**config.mk**
```make
export PLATFORM = asap7
export DESIGN_NAME = svc_axil_sram_wr
export DESIGN_NICKNAME = d
export VERILOG_FILES = /design/src/rtl/svc_axi_pkg.sv /design/src/rtl/svc_axil_sram_wr.sv
export SDC_FILE = /design/constraint.sdc
export NUM_CORES = 1
export LEC_CHECK = 0
export BUFFER_PORTS_ARGS = -buffer_cell BUFx2_ASAP7_75t_R
export CAP_MARGIN = 25
export CORE_UTILIZATION = 40
export CORNER = BC
export CTS_CLUSTER_DIAMETER = 40
export DETAILED_ROUTE_END_ITERATION = 8
export PLACE_DENSITY = 0.65
export SLEW_MARGIN = 20
export SYNTH_ARGS = -nofsm -noshare
export SYNTH_HDL_FRONTEND = slang
export SYNTH_SLANG_ARGS = --single-unit
```
**constraint.sdc**
```tcl
# times in ps, capacitances in fF
create_clock -name clk -period 165 [get_ports clk]
set_clock_uncertainty 5 [all_clocks]
set_input_delay 33 -clock clk [delete_from_list [all_inputs] [get_ports clk]]
set_output_delay 33 -clock clk [all_outputs]
set_load 5 [all_outputs]
```
**src/rtl/svc_axi_pkg.sv**
```systemverilog
// Shared AXI definitions: response encodings used by the AXI/AXI-Lite slave blocks.
package svc_axi_pkg;

  localparam logic [1:0] AXI_RESP_OKAY   = 2'b00;
  localparam logic [1:0] AXI_RESP_SLVERR = 2'b10;

endpackage

```
**src/rtl/svc_axil_sram_wr.sv**
```systemverilog
// AXI-Lite write slave that turns AW/W pairs into single-word SRAM write commands.
// Define SVC_AXIL_SRAM_WR_RANGE_CHECK_EN to answer out-of-range word addresses with SLVERR.
module svc_axil_sram_wr
  import svc_axi_pkg::*;
#(
  parameter int AXIL_ADDR_WIDTH = 8,
  parameter int AXIL_DATA_WIDTH = 16,
  parameter int AXIL_STRB_WIDTH = AXIL_DATA_WIDTH / 8,
  parameter int MEM_DEPTH       = 2 ** (AXIL_ADDR_WIDTH - $clog2(AXIL_STRB_WIDTH))
) (
  input  logic                                                    clk,
  input  logic                                                    rst,
  input  logic                                                    s_axil_awvalid,
  input  logic [AXIL_ADDR_WIDTH-1:0]                              s_axil_awaddr,
  output logic                                                    s_axil_awready,
  input  logic                                                    s_axil_wvalid,
  input  logic [AXIL_DATA_WIDTH-1:0]                              s_axil_wdata,
  input  logic [AXIL_STRB_WIDTH-1:0]                              s_axil_wstrb,
  output logic                                                    s_axil_wready,
  output logic                                                    s_axil_bvalid,
  output logic [1:0]                                              s_axil_bresp,
  input  logic                                                    s_axil_bready,
  output logic                                                    sram_wr_cmd_valid,
  input  logic                                                    sram_wr_cmd_ready,
  output logic [AXIL_ADDR_WIDTH-$clog2(AXIL_STRB_WIDTH)-1:0]      sram_wr_cmd_addr,
  output logic [AXIL_DATA_WIDTH-1:0]                              sram_wr_cmd_data,
  output logic [AXIL_STRB_WIDTH-1:0]                              sram_wr_cmd_strb
);

  localparam int LSB    = $clog2(AXIL_STRB_WIDTH);
  localparam int MEM_AW = AXIL_ADDR_WIDTH - LSB;

  logic                       aw_full;
  logic                       w_full;
  logic [MEM_AW-1:0]          aw_addr_p0;
  logic [AXIL_DATA_WIDTH-1:0] w_data_p0;
  logic [AXIL_STRB_WIDTH-1:0] w_strb_p0;
  logic                       aw_hs;
  logic                       w_hs;
  logic                       cmd_hs;
  logic                       load;
  logic                       out_of_range;

  assign s_axil_awready = !aw_full;
  assign s_axil_wready  = !w_full;
  assign aw_hs          = s_axil_awvalid && s_axil_awready;
  assign w_hs           = s_axil_wvalid && s_axil_wready;
  assign cmd_hs         = sram_wr_cmd_valid && sram_wr_cmd_ready;
  // One transaction in flight past the entries: command and B stage must both be free.
  assign load           = aw_full && w_full && !sram_wr_cmd_valid &&
                          (!s_axil_bvalid || s_axil_bready);

`ifdef SVC_AXIL_SRAM_WR_RANGE_CHECK_EN
  localparam logic [MEM_AW:0] DEPTH_LIM = (MEM_AW + 1)'(MEM_DEPTH);
  assign out_of_range = {1'b0, aw_addr_p0} >= DEPTH_LIM;
`else
  localparam int unused_mem_depth = MEM_DEPTH;
  assign out_of_range = 1'b0;
`endif

  if (LSB > 0) begin : g_lsb
    logic unused_lsb;
    assign unused_lsb = ^s_axil_awaddr[LSB-1:0];
  end

  // Stage 0: hold entries (payload only, qualified by the full flags)
  always_ff @(posedge clk) begin
    if (aw_hs) aw_addr_p0 <= s_axil_awaddr[AXIL_ADDR_WIDTH-1:LSB];
    if (w_hs) begin
      w_data_p0 <= s_axil_wdata;
      w_strb_p0 <= s_axil_wstrb;
    end
  end

  always_ff @(posedge clk or posedge rst) begin
    if (rst) begin
      aw_full           <= 1'b0;
      w_full            <= 1'b0;
      sram_wr_cmd_valid <= 1'b0;
      sram_wr_cmd_addr  <= '0;
      sram_wr_cmd_data  <= '0;
      sram_wr_cmd_strb  <= '0;
      s_axil_bvalid     <= 1'b0;
      s_axil_bresp      <= AXI_RESP_OKAY;
    end else begin
      if (load)       aw_full <= 1'b0;
      else if (aw_hs) aw_full <= 1'b1;
      if (load)      w_full <= 1'b0;
      else if (w_hs) w_full <= 1'b1;

      // Stage 1: SRAM command
      if (load && !out_of_range) begin
        sram_wr_cmd_valid <= 1'b1;
        sram_wr_cmd_addr  <= aw_addr_p0;
        sram_wr_cmd_data  <= w_data_p0;
        sram_wr_cmd_strb  <= w_strb_p0;
      end else if (cmd_hs) begin
        sram_wr_cmd_valid <= 1'b0;
      end

      // Stage 2: B response
      if (cmd_hs) begin
        s_axil_bvalid <= 1'b1;
        s_axil_bresp  <= AXI_RESP_OKAY;
      end else if (load && out_of_range) begin
        s_axil_bvalid <= 1'b1;
        s_axil_bresp  <= AXI_RESP_SLVERR;
      end else if (s_axil_bready) begin
        s_axil_bvalid <= 1'b0;
      end
    end
  end

endmodule

```
==> results of run 1 <==
[path summary, 6_finish.rpt]
check                                             endpoint  cells after the start  slack, ps                       startpoint
max                                    sram_wr_cmd_data[5]                      2          5  sram_wr_cmd_data[5]$_DFFE_PP0P_
min in group clk                    w_data_p0[4]$_DFFE_PP_                      4          3                  s_axil_wdata[4]
max reg2reg                sram_wr_cmd_data[0]$_DFFE_PP0P_                      5          6              aw_full$_DFFE_PP0P_
max in group asynchronous  sram_wr_cmd_data[0]$_DFFE_PP0P_                      3        130                              rst
min reg2reg                sram_wr_cmd_addr[3]$_DFFE_PP0P_                      1         35  sram_wr_cmd_addr[3]$_DFFE_PP0P_
min                        sram_wr_cmd_data[5]$_DFFE_PP0P_                      3        0.3                              rst
[where the power goes]
part           internal [mW]  switching, mW  leakage [nW]
registers              0.911          0.159          7.34
clock network         0.0966          0.160         0.571
logic                  0.669          0.754          15.1
[cell usage after synthesis (all sizes together)]
cell type,instances
NAND2,9
OAI21,2
DFFHQN,25
BUF,16
NOR2,18
AND4,25
TIELO,1
AOI21,25
INV,33
OR2,1
DFFASRHQN,29
AND2,1
TIEHI,1
NAND3,1
AO21,17
OA21,10
[layout make-up]
class / instances / area [sq um]
Clock buffer: 7 / 0.671
Tap cell: 66 / 1.92
Sequential cell: 54 / 18.3
Clock inverter: 1 / 0.102
Inverter: 33 / 1.44
Timing Repair Buffer: 124 / 9.91
Tie cell: 31 / 1.36
Fill cell: 459 / 35.0
Multi-Input combinational cell: 109 / 11.2
[cells by family after synthesis]
group | after synthesis | share of synthesized area
flip-flops | 54 | 0.565
other | 2 | 0.00270
buffers and inverters | 49 | 0.0878
AND/OR/NAND/NOR | 55 | 0.170
AO/OA/AOI/OAI | 54 | 0.175
[per-stage QoR]
| stage | total power [mW] | utilization | setup WS (ps) | setup TNS [ps] | cell area (sq um) |
|---|---|---|---|---|---|
| 2_1_floorplan | 2.08 | - | -2.50 | -17.8 | 33.6 |
| 3_3_place_gp | 2.32 | 0.498 | 17.5 | 0 | 39.7 |
| 3_5_place_dp | 2.33 | 0.498 | 16.5 | 0 | 39.7 |
| 4_1_cts | 2.61 | 0.536 | 0.199 | 0 | 42.8 |
| 5_1_grt | 2.84 | 0.562 | -0.825 | -1.09 | 44.8 |
| 6_report | 2.75 | 0.562 | 5.03 | 0 | 44.8 |
[metal layers]
layer,global-route usage,part of all wire,up-vias,wire [microns]
M7,0,0,-,0
M6,0,0,0,0
M5,0.0313,0.063,0,36
M4,0.0212,0.068,38,39
M3,0.121,0.48,78,276
M2,0.119,0.38,1184,220
M1,-,-,951,-
[tightest hold or removal path, stage by stage]
cell and delay, ps:
BUFx2 11, INVx1 5, BUFx3 30
[sequential cells by signal (all words and copies together) (netlist names)]
name and count:
w_strb_p0 2, sram_wr_cmd_valid 1, aw_addr_p0 7, sram_wr_cmd_addr 7, s_axil_bvalid 1, w_full 1, aw_full 1, w_data_p0 16
sram_wr_cmd_data 16, sram_wr_cmd_strb 2
[what timing repair did]
item	in CTS	in global routing
endpoints found under the setup margin	4	32
setup buffers	4	22
gates resized for setup	1	6
hold buffers	28	0
endpoints found under the hold margin	28	0
gates cloned	0	0
==> results.py, run 1 <==
metrics = {
    "sta": {
        "hold_slack_ps": 0.286,
        "hold_violations": 0,
        "setup_viol": 0,
        "maxSlewViolCount": 0,
        "rsz0062_at_grt": "yes",
        "relSlewSlack": 0.787,
        "min_period_over_period": 0.970,
        "worst_slew_pin_slew_ps": 68.2,
        "min_period_ps": 160,
        "fmax_mhz": 6250,
    },
    "worst_setup_path": {
        "crit_slowest_cell": "DFFASRHQNx1",
        "cp_top_family": "flip-flops",
        "slowest_delay_ps": 49,
        "arrival_ps": 122,
        "cp-end-kind": "output pin",
        "crit_required_ps": 127,
        "critical_path_class": "reg2out",
        "cp_cell_sequence": "INVx1 > BUFx2",
        "cp_num_buf_inv": 2,
        "crit_path_start_kind": "flop",
        "cp_max_fo": 2,
    },
    "placement": {
        "dp_hpwl_microns": 412,
        "port-buffer-count": 59,
        "routabilityCongestion": 0.502,
        "dp_cells": 364,
    },
    "power_and_ir_drop": {
        "power.density_mw_per_mm2": 61300,
        "vdd_drop_max_uv": 12800,
        "p_leak_nw": 23.0,
    },
    "floorplanning": {
        "rows": 33,
        "core_area_sq_um": 79.9,
        "chipWidth_microns": 11.0,
        "dieArea_sq_um": 121,
        "pin_count": 63,
        "initial_core_util": 0.405,
        "die_h_microns": 11.0,
    },
    "route": {
        "via_per_inst": 5.30,
        "drc": 0,
        "first_iter_violations": 27,
        "wl_microns": 573,
        "drtPass1Iterations": 2,
        "vias": 2251,
        "drtAntennaViolNets": 0,
        "wl_per_cell_microns": 1.35,
    },
    "synth": {
        "syn-cell-area_sq_um": 32.4,
        "synth_top_area_frac": 0.340,
        "synthCells": 214,
        "synth_cell_type_count": 19,
        "ys_warn_count": 1,
        "netlist_top_cells_area": "DFFASRHQNx1 34%, DFFHQNx1 23%, AOI21x1 9.0%",
        "avgSynthCellArea_sq_um": 0.151,
        "ys_ff_latch": 54,
        "ys_seq_area_frac": 0.565,
        "synth_top_area_cell": "DFFASRHQNx1",
    },
    "global_route": {
        "grt_max_degree": 30,
        "grt_remaining_overflow": 0,
        "grt_pass1_wl_microns": 929,
        "grt_usage": 0.0595,
        "grt_pass1_vias": 2130,
    },
    "clocking": {
        "cts_buffer_depth": 2,
        "clkLatencyLatePin_ps": 43,
        "clkTransAtPathRegs_ps": 37,
        "cts_buffers": 5,
        "cts_tree": "done",
        "h-tree-depth": 2,
        "cts_root_buf": "BUFx2",
        "clock_sinks": 54,
    },
    "worst_hold_path": {
        "min-delay-path-class": "in2async",
    },
    "layout": {
        "layout-drive-gt1-share": 0.407,
        "fin_nets": 390,
        "antenna_cells": 0,
        "layout_common_cells": "86 x BUFx2, 40 x BUFx3, 33 x INVx1",
        "final_common_cell": "BUFx2",
        "instances_no_fill": 425,
        "synthToLayoutAreaGrowth_pct": 38.6,
    },
    "outcome": {
        "status": "finished clean",
    },
    "flow_run": {
        "cap_violations": 0,
    },
}
Note: power is estimated with default switching activity, not from simulation.
==> run 2, diff against run 1 <==
--- a/config.mk
+++ b/config.mk
@@ -5,13 +5,14 @@
 export SDC_FILE = /design/constraint.sdc
 export NUM_CORES = 1
 export LEC_CHECK = 0
+export ABC_AREA = 1
 export BUFFER_PORTS_ARGS = -buffer_cell BUFx2_ASAP7_75t_R
 export CAP_MARGIN = 25
 export CORE_UTILIZATION = 40
 export CORNER = BC
 export CTS_CLUSTER_DIAMETER = 40
 export DETAILED_ROUTE_END_ITERATION = 8
-export PLACE_DENSITY = 0.65
+export PLACE_DENSITY = 0.64
 export SLEW_MARGIN = 20
 export SYNTH_ARGS = -nofsm -noshare
 export SYNTH_HDL_FRONTEND = slang
==> run 2 against run 1 <==
Net effect: clock-buffer cell count is the same; critical path depth did not move; utilization decreased by 3.1 points; largest power group unchanged; die area is 12% higher; non-clock buffer count down 28; clock power shrank 18%; maximum frequency is 1.3% lower.
==> results.py, run 2 <==
metrics = {
    "outcome": {
        "status": "finished clean",
    },
    "worst_setup_path": {
        "slowest_delay_ps": 48,
        "crit_required_ps": 127,
        "crit_slowest_cell": "DFFASRHQNx1",
        "cp_max_fo": 2,
        "arrival_ps": 124,
        "cp-end-kind": "output pin",
        "cp_cell_sequence": "BUFx3 > BUFx6f",
        "critical_path_class": "reg2out",
        "cp_num_buf_inv": 2,
        "cp_top_family": "flip-flops",
        "crit_path_start_kind": "flop",
    },
    "sta": {
        "hold_violations": 0,
        "min_period_ps": 162,
        "finalSetupTns_ps": 0,
        "timing.final.ws_setup_ps": 2.93,
        "fmax_mhz": 6170,
        "setup_viol": 0,
        "rsz0062_at_grt": "yes",
        "relSlewSlack": 0.777,
        "hold_slack_ps": 0.952,
        "maxSlewViolCount": 0,
        "min_period_over_period": 0.982,
        "worst_slew_pin_slew_ps": 71.3,
    },
    "synth": {
        "synthCells": 266,
        "yosysMostFrequentCell": "INVx1",
        "ys_seq_area_frac": 0.490,
        "synth_flop_cell": "DFFASRHQNx1",
        "synth_top_area_frac": 0.295,
        "synth_top_area_cell": "DFFASRHQNx1",
        "ys_warn_count": 1,
        "synthArstFlopShare": 0.537,
        "netlist_top_cells_area": "DFFASRHQNx1 29%, DFFHQNx1 20%, NAND3x1 11%",
        "ys_ff_latch": 54,
        "avgSynthCellArea_sq_um": 0.140,
        "syn-cell-area_sq_um": 37.3,
        "synthTopCellsByCount": "52 x INVx1, 29 x DFFASRHQNx1, 27 x AO21x1, 27 x OAI21x1",
        "synth_cell_type_count": 20,
    },
    "placement": {
        "routabilityCongestion": 0.526,
        "dp_hpwl_microns": 484,
        "place_ws_ps": 14.8,
        "port-buffer-count": 59,
    },
    "global_route": {
        "grt_max_degree": 30,
        "grt_remaining_overflow": 0,
        "grt_usage": 0.0637,
        "grt_pass1_vias": 2418,
        "grt_pass1_wl_mm": 1.11,
    },
    "layout": {
        "layout-drive-gt1-share": 0.291,
        "antenna_cells": 0,
        "fin_util": 0.531,
        "synthToLayoutAreaGrowth_pct": 29.3,
        "layout_common_cells": "69 x BUFx2, 52 x INVx1, 29 x DFFASRHQNx1, 29 x TIEHIx1",
        "fin_nets": 414,
        "reg.largest.list": "sram_wr_cmd_data x16, w_data_p0 x16",
        "final_common_cell": "BUFx2",
    },
    "floorplanning": {
        "chipWidth_microns": 11.7,
        "pin_count": 63,
        "dieArea_sq_um": 136,
        "rows": 35,
        "die_h_microns": 11.7,
        "initial_core_util": 0.411,
        "core_area_sq_um": 90.8,
    },
    "route": {
        "via_per_inst": 5.52,
        "m3_length_microns": 330,
        "drtPass1Iterations": 2,
        "wl_m4_microns": 50,
        "wl_per_cell_microns": 1.53,
        "vias": 2495,
        "first_iter_violations": 72,
        "drtAntennaViolNets": 0,
        "drc": 0,
        "wl_microns": 693,
        "m2Wirelength_microns": 275,
    },
    "clocking": {
        "clkLatencyLatePin_ps": 42,
        "clock_sinks": 54,
        "cts_buffers": 5,
        "cts_buffer_depth": 2,
        "h-tree-depth": 2,
        "cts_root_buf": "BUFx2",
        "clkTransAtPathRegs_ps": 35,
        "cts_tree": "done",
    },
    "power_and_ir_drop": {
        "p_leak_nw": 24.1,
        "comb_power_share": 0.595,
        "power.density_mw_per_mm2": 59400,
        "sw_frac_of_total": 0.440,
        "pwr-share-clk": 0.074,
        "finalPower_mw": 2.86,
        "vdd_drop_max_uv": 15100,
        "seqPwrFrac": 0.331,
        "p_sw_mw": 1.26,
        "p_int_mw": 1.60,
    },
    "flow_run": {
        "cap_violations": 0,
    },
    "worst_hold_path": {
        "min-delay-path-class": "in2async",
    },
}
run 2: cell count changes after synthesis, moves of 3 or more:
cell,before,now
BUFx6f,3,0
NOR2x1,17,11
NAND3x1,0,25
AND4x1,25,0
INVx1,33,52
AO21x1,17,27
AND3x1,0,18
OAI21x1,2,27
AOI21x1,25,1
OA21x2,10,0
NAND2x1,9,25
INVx2,0,3
run 2: power by group through the flow:
stage	logic (mW)	registers [mW]	clock network, mW
CTS	1.58	0.950	0.216
floorplan	1.24	0.989	0
finish	1.70	0.947	0.211
global placement	1.49	0.980	0
global route	1.78	0.958	0.226
detailed placement	1.50	0.982	0
run 2: metal layers:
layer,up-vias,share of wire,global-route usage
M2,1326,0.40,0.139
M7,-,0,0
M1,1021,-,-
M4,40,0.072,0.0213
M3,108,0.48,0.126
M6,0,0,0
M5,0,0.051,0.0260
run 2: layout make-up:
class,count,area (sq um)
Clock buffer,7,0.554
Fill cell,511,42.6
Inverter,56,2.55
Multi-Input combinational cell,138,14.8
Sequential cell,54,18.3
Tap cell,70,2.04
Tie cell,31,1.36
Timing Repair Buffer,96,8.62
run 2: worst min-delay path, cell delays in order:
cell	delay, ps
BUFx2	10
INVx1	5
BUFx3	30
run 2: path summary, 6_finish.rpt:
check                                   startpoint                               end  slack, ps  cells after the start
setup / recovery                w_full$_DFFE_PP0P_                     s_axil_wready          3                      2
hold / removal                                 rst   sram_wr_cmd_data[1]$_DFFE_PP0P_          1                      3
setup reg to reg               aw_full$_DFFE_PP0P_   sram_wr_cmd_data[8]$_DFFE_PP0P_          6                      7
hold reg to reg            w_data_p0[14]$_DFFE_PP_  sram_wr_cmd_data[14]$_DFFE_PP0P_         40                      3
max in group asynchronous                      rst   sram_wr_cmd_addr[2]$_DFFE_PP0P_        130                      3
min in group clk                   s_axil_wdata[1]            w_data_p0[1]$_DFFE_PP_          4                      3
run 2: stage by stage:
stage | cells | area, sq um
floorplan | 295 | 38.7
detailed placement | 422 | 45.0
global route | 452 | 48.2
finish | 452 | 48.2
CTS | 445 | 46.9
global placement | 422 | 45.0
run 2: what timing repair did:
item	CTS	global route
resized for setup	2	15
endpoints found under the hold margin	10	0
pin swaps	0	0
endpoints found under the setup margin	4	36
hold buffers	9	0
setup buffers	7	8
cloned	0	1
run 2: cells by family (layout without fill, tap and decap cells):
family | count (synthesis) | after routing | share of synthesized area
flops | 54 | 54 | 0.490
simple gates | 83 | 83 | 0.247
compound gates | 55 | 55 | 0.151
buf+inv | 72 | 159 | 0.110
other cells | 2 | 31 | 0.00235
==> run 3, diff against run 2 <==
--- a/config.mk
+++ b/config.mk
@@ -8,11 +8,12 @@
 export ABC_AREA = 1
 export BUFFER_PORTS_ARGS = -buffer_cell BUFx2_ASAP7_75t_R
 export CAP_MARGIN = 25
+export CELL_PAD_IN_SITES_DETAIL_PLACEMENT = 1
+export CELL_PAD_IN_SITES_GLOBAL_PLACEMENT = 1
 export CORE_UTILIZATION = 40
 export CORNER = BC
-export CTS_CLUSTER_DIAMETER = 40
 export DETAILED_ROUTE_END_ITERATION = 8
-export PLACE_DENSITY = 0.64
+export PLACE_DENSITY = 0.77
 export SLEW_MARGIN = 20
 export SYNTH_ARGS = -nofsm -noshare
 export SYNTH_HDL_FRONTEND = slang
==> constraint.sdc (replaced) <==
# times in ps, capacitances in fF
create_clock -name clk -period 210 [get_ports clk]
set_clock_uncertainty 5 [all_clocks]
set_input_delay 42 -clock clk [delete_from_list [all_inputs] [get_ports clk]]
set_output_delay 42 -clock clk [all_outputs]
set_load 5 [all_outputs]
==> run 3 against run 2 <==
Net effect: cell count fell by 5.5%; first-iteration DRC count fell by 22%; critical path depth did not move; wire length rose by 2.9%; largest power group unchanged; sequential cell count did not move; hold slack improved by 3.9 ps; via count fell by 1.4%; sequential power fell by 20%; power fell by 26%.
==> results.py, run 3 (same netlist as run 2, synthesis figures left out) <==
metrics = {
    "outcome": {
        "status": "finished clean",
    },
    "global_route": {
        "grt_usage": 0.0668,
        "grt.busiest_layer": "M2",
        "grt_util_m3": 0.136,
        "m4_usage": 0.0201,
        "grt_remaining_overflow": 0,
        "grt_pass1_wl_mm": 1.16,
        "use_m2": 0.148,
        "grt_max_degree": 30,
        "grt_pass1_vias": 2470,
    },
    "sta": {
        "min_period_over_period": 0.880,
        "fmax_mhz": 5410,
        "hold_violations": 0,
        "maxSlewViolCount": 0,
        "setup_viol": 0,
        "worst_slew_pin_slew_ps": 83.1,
        "min_period_ps": 185,
        "rsz0062_at_grt": "no",
        "finalSetupTns_ps": 0,
        "hold_slack_ps": 4.87,
        "relSlewSlack": 0.740,
    },
    "placement": {
        "routabilityCongestion": 0.497,
        "dp_hpwl_microns": 538,
        "port-buffer-count": 59,
    },
    "floorplanning": {
        "rows": 35,
        "die_h_microns": 11.7,
        "dieArea_sq_um": 136,
        "pin_count": 63,
        "chipWidth_microns": 11.7,
        "core_area_sq_um": 90.8,
        "initial_core_util": 0.411,
    },
    "clocking": {
        "cts_buffers": 5,
        "cts_root_buf": "BUFx2",
        "hold_buffers": 0,
        "clkLatencyLatePin_ps": 42,
        "postCtsSetupRepairBufs": 0,
        "cts_tree": "done",
        "h-tree-depth": 2,
        "ctsResizeCount": 0,
        "cts_buffer_depth": 2,
        "clock_sinks": 54,
        "clkTransAtPathRegs_ps": 34,
    },
    "worst_setup_path": {
        "slowest_delay_ps": 60,
        "cp_max_fo": 3,
        "rr_startpoint": "w_full$_DFFE_PP0P_",
        "rr_worst_depth": 4,
        "critical_path_class": "reg2out",
        "cp_cell_sequence": "INVx2 > BUFx2",
        "cp-end-kind": "output pin",
        "crit_slowest_cell": "DFFASRHQNx1",
        "rrSetupSlack_ps": 44,
        "crit_required_ps": 163,
        "crit_path_start_kind": "flop",
        "arrival_ps": 138,
        "r2r-end": "w_data_p0[4]$_DFFE_PP_",
    },
    "worst_hold_path": {
        "hold_depth": 2,
        "min-delay-path-class": "in2reg",
        "min_to": "aw_addr_p0[6]$_DFFE_PP_",
        "min-delay-start": "s_axil_awaddr[7]",
    },
    "power_and_ir_drop": {
        "p_leak_nw": 21.6,
        "power.density_mw_per_mm2": 46600,
        "vdd_drop_max_uv": 9500,
        "finalPower_mw": 2.11,
    },
    "flow_run": {
        "cap_violations": 0,
    },
    "route": {
        "first_iter_violations": 56,
        "wl_per_cell_microns": 1.67,
        "wl_microns": 713,
        "via_per_inst": 5.76,
        "vias": 2459,
        "drtPass1Iterations": 2,
        "drtAntennaViolNets": 0,
        "drc": 0,
    },
    "layout": {
        "nFillCells": 640,
        "synthToLayoutAreaGrowth_pct": 21.4,
        "fin_util": 0.498,
        "antenna_cells": 0,
        "reg.largest.list": "sram_wr_cmd_data x16, w_data_p0 x16",
        "layout-drive-gt1-share": 0.241,
        "fin_nets": 389,
        "final_common_cell": "BUFx2",
        "layout_common_cells": "64 x BUFx2, 52 x INVx1, 29 x DFFASRHQNx1, 29 x TIEHIx1",
    },
}
run 3: worst max path at each step:
stage                                  startpoint                              end  slack (ps)
floorplan                      w_full$_DFFE_PP0P_  sram_wr_cmd_addr[6]$_DFFE_PP0P_          34
global placement               w_full$_DFFE_PP0P_           w_data_p0[2]$_DFFE_PP_          49
detailed placement             w_full$_DFFE_PP0P_           w_strb_p0[0]$_DFFE_PP_          47
CTS                 sram_wr_cmd_valid$_DFFE_PP0P_                sram_wr_cmd_valid          24
global route        sram_wr_cmd_valid$_DFFE_PP0P_                sram_wr_cmd_valid          19
finish              sram_wr_cmd_valid$_DFFE_PP0P_                sram_wr_cmd_valid          25
run 3: layout make-up:
type / count / area [sq um] / share of cell area
clock buffers: 7 / 0.831 / 0.0184
repair buffers: 71 / 5.41 / 0.119
well taps: 70 / 2.04 / 0.0451
flip-flops and latches: 54 / 18.3 / 0.404
tie cells: 31 / 1.36 / 0.0300
inverters: 56 / 2.52 / 0.0557
multi-input cells: 138 / 14.8 / 0.328
run 3: per-stage QoR:
step                cell area [sq um]  setup slack [ps]  std cells
global placement                 44.4              48.7        420
CTS                              45.3              23.6        427
detailed placement               44.4              46.9        420
floorplan                        38.6              34.0        295
global route                     45.3              19.3        427
finish                           45.3              25.2        427
run 3: critical path: cells and delay by family (launching register included):
family / cells / cell delay, ps
buffers and inverters: 2 / 35
DFF: 1 / 60
run 3: power breakdown:
group	switching [mW]	internal (mW)	total [mW]
combinational	0.753	0.380	1.13
clock	0.119	0.0977	0.217
sequential	0.0813	0.676	0.757
total	0.954	1.15	2.11
run 3: layer usage:
| layer | wire (microns) | part of all wire |
|---|---|---|
| M4 | 47 | 0.066 |
| M3 | 347 | 0.49 |
| M6 | 0 | 0 |
| M5 | 29 | 0.041 |
| M2 | 289 | 0.41 |
| M7 | 0 | 0 |
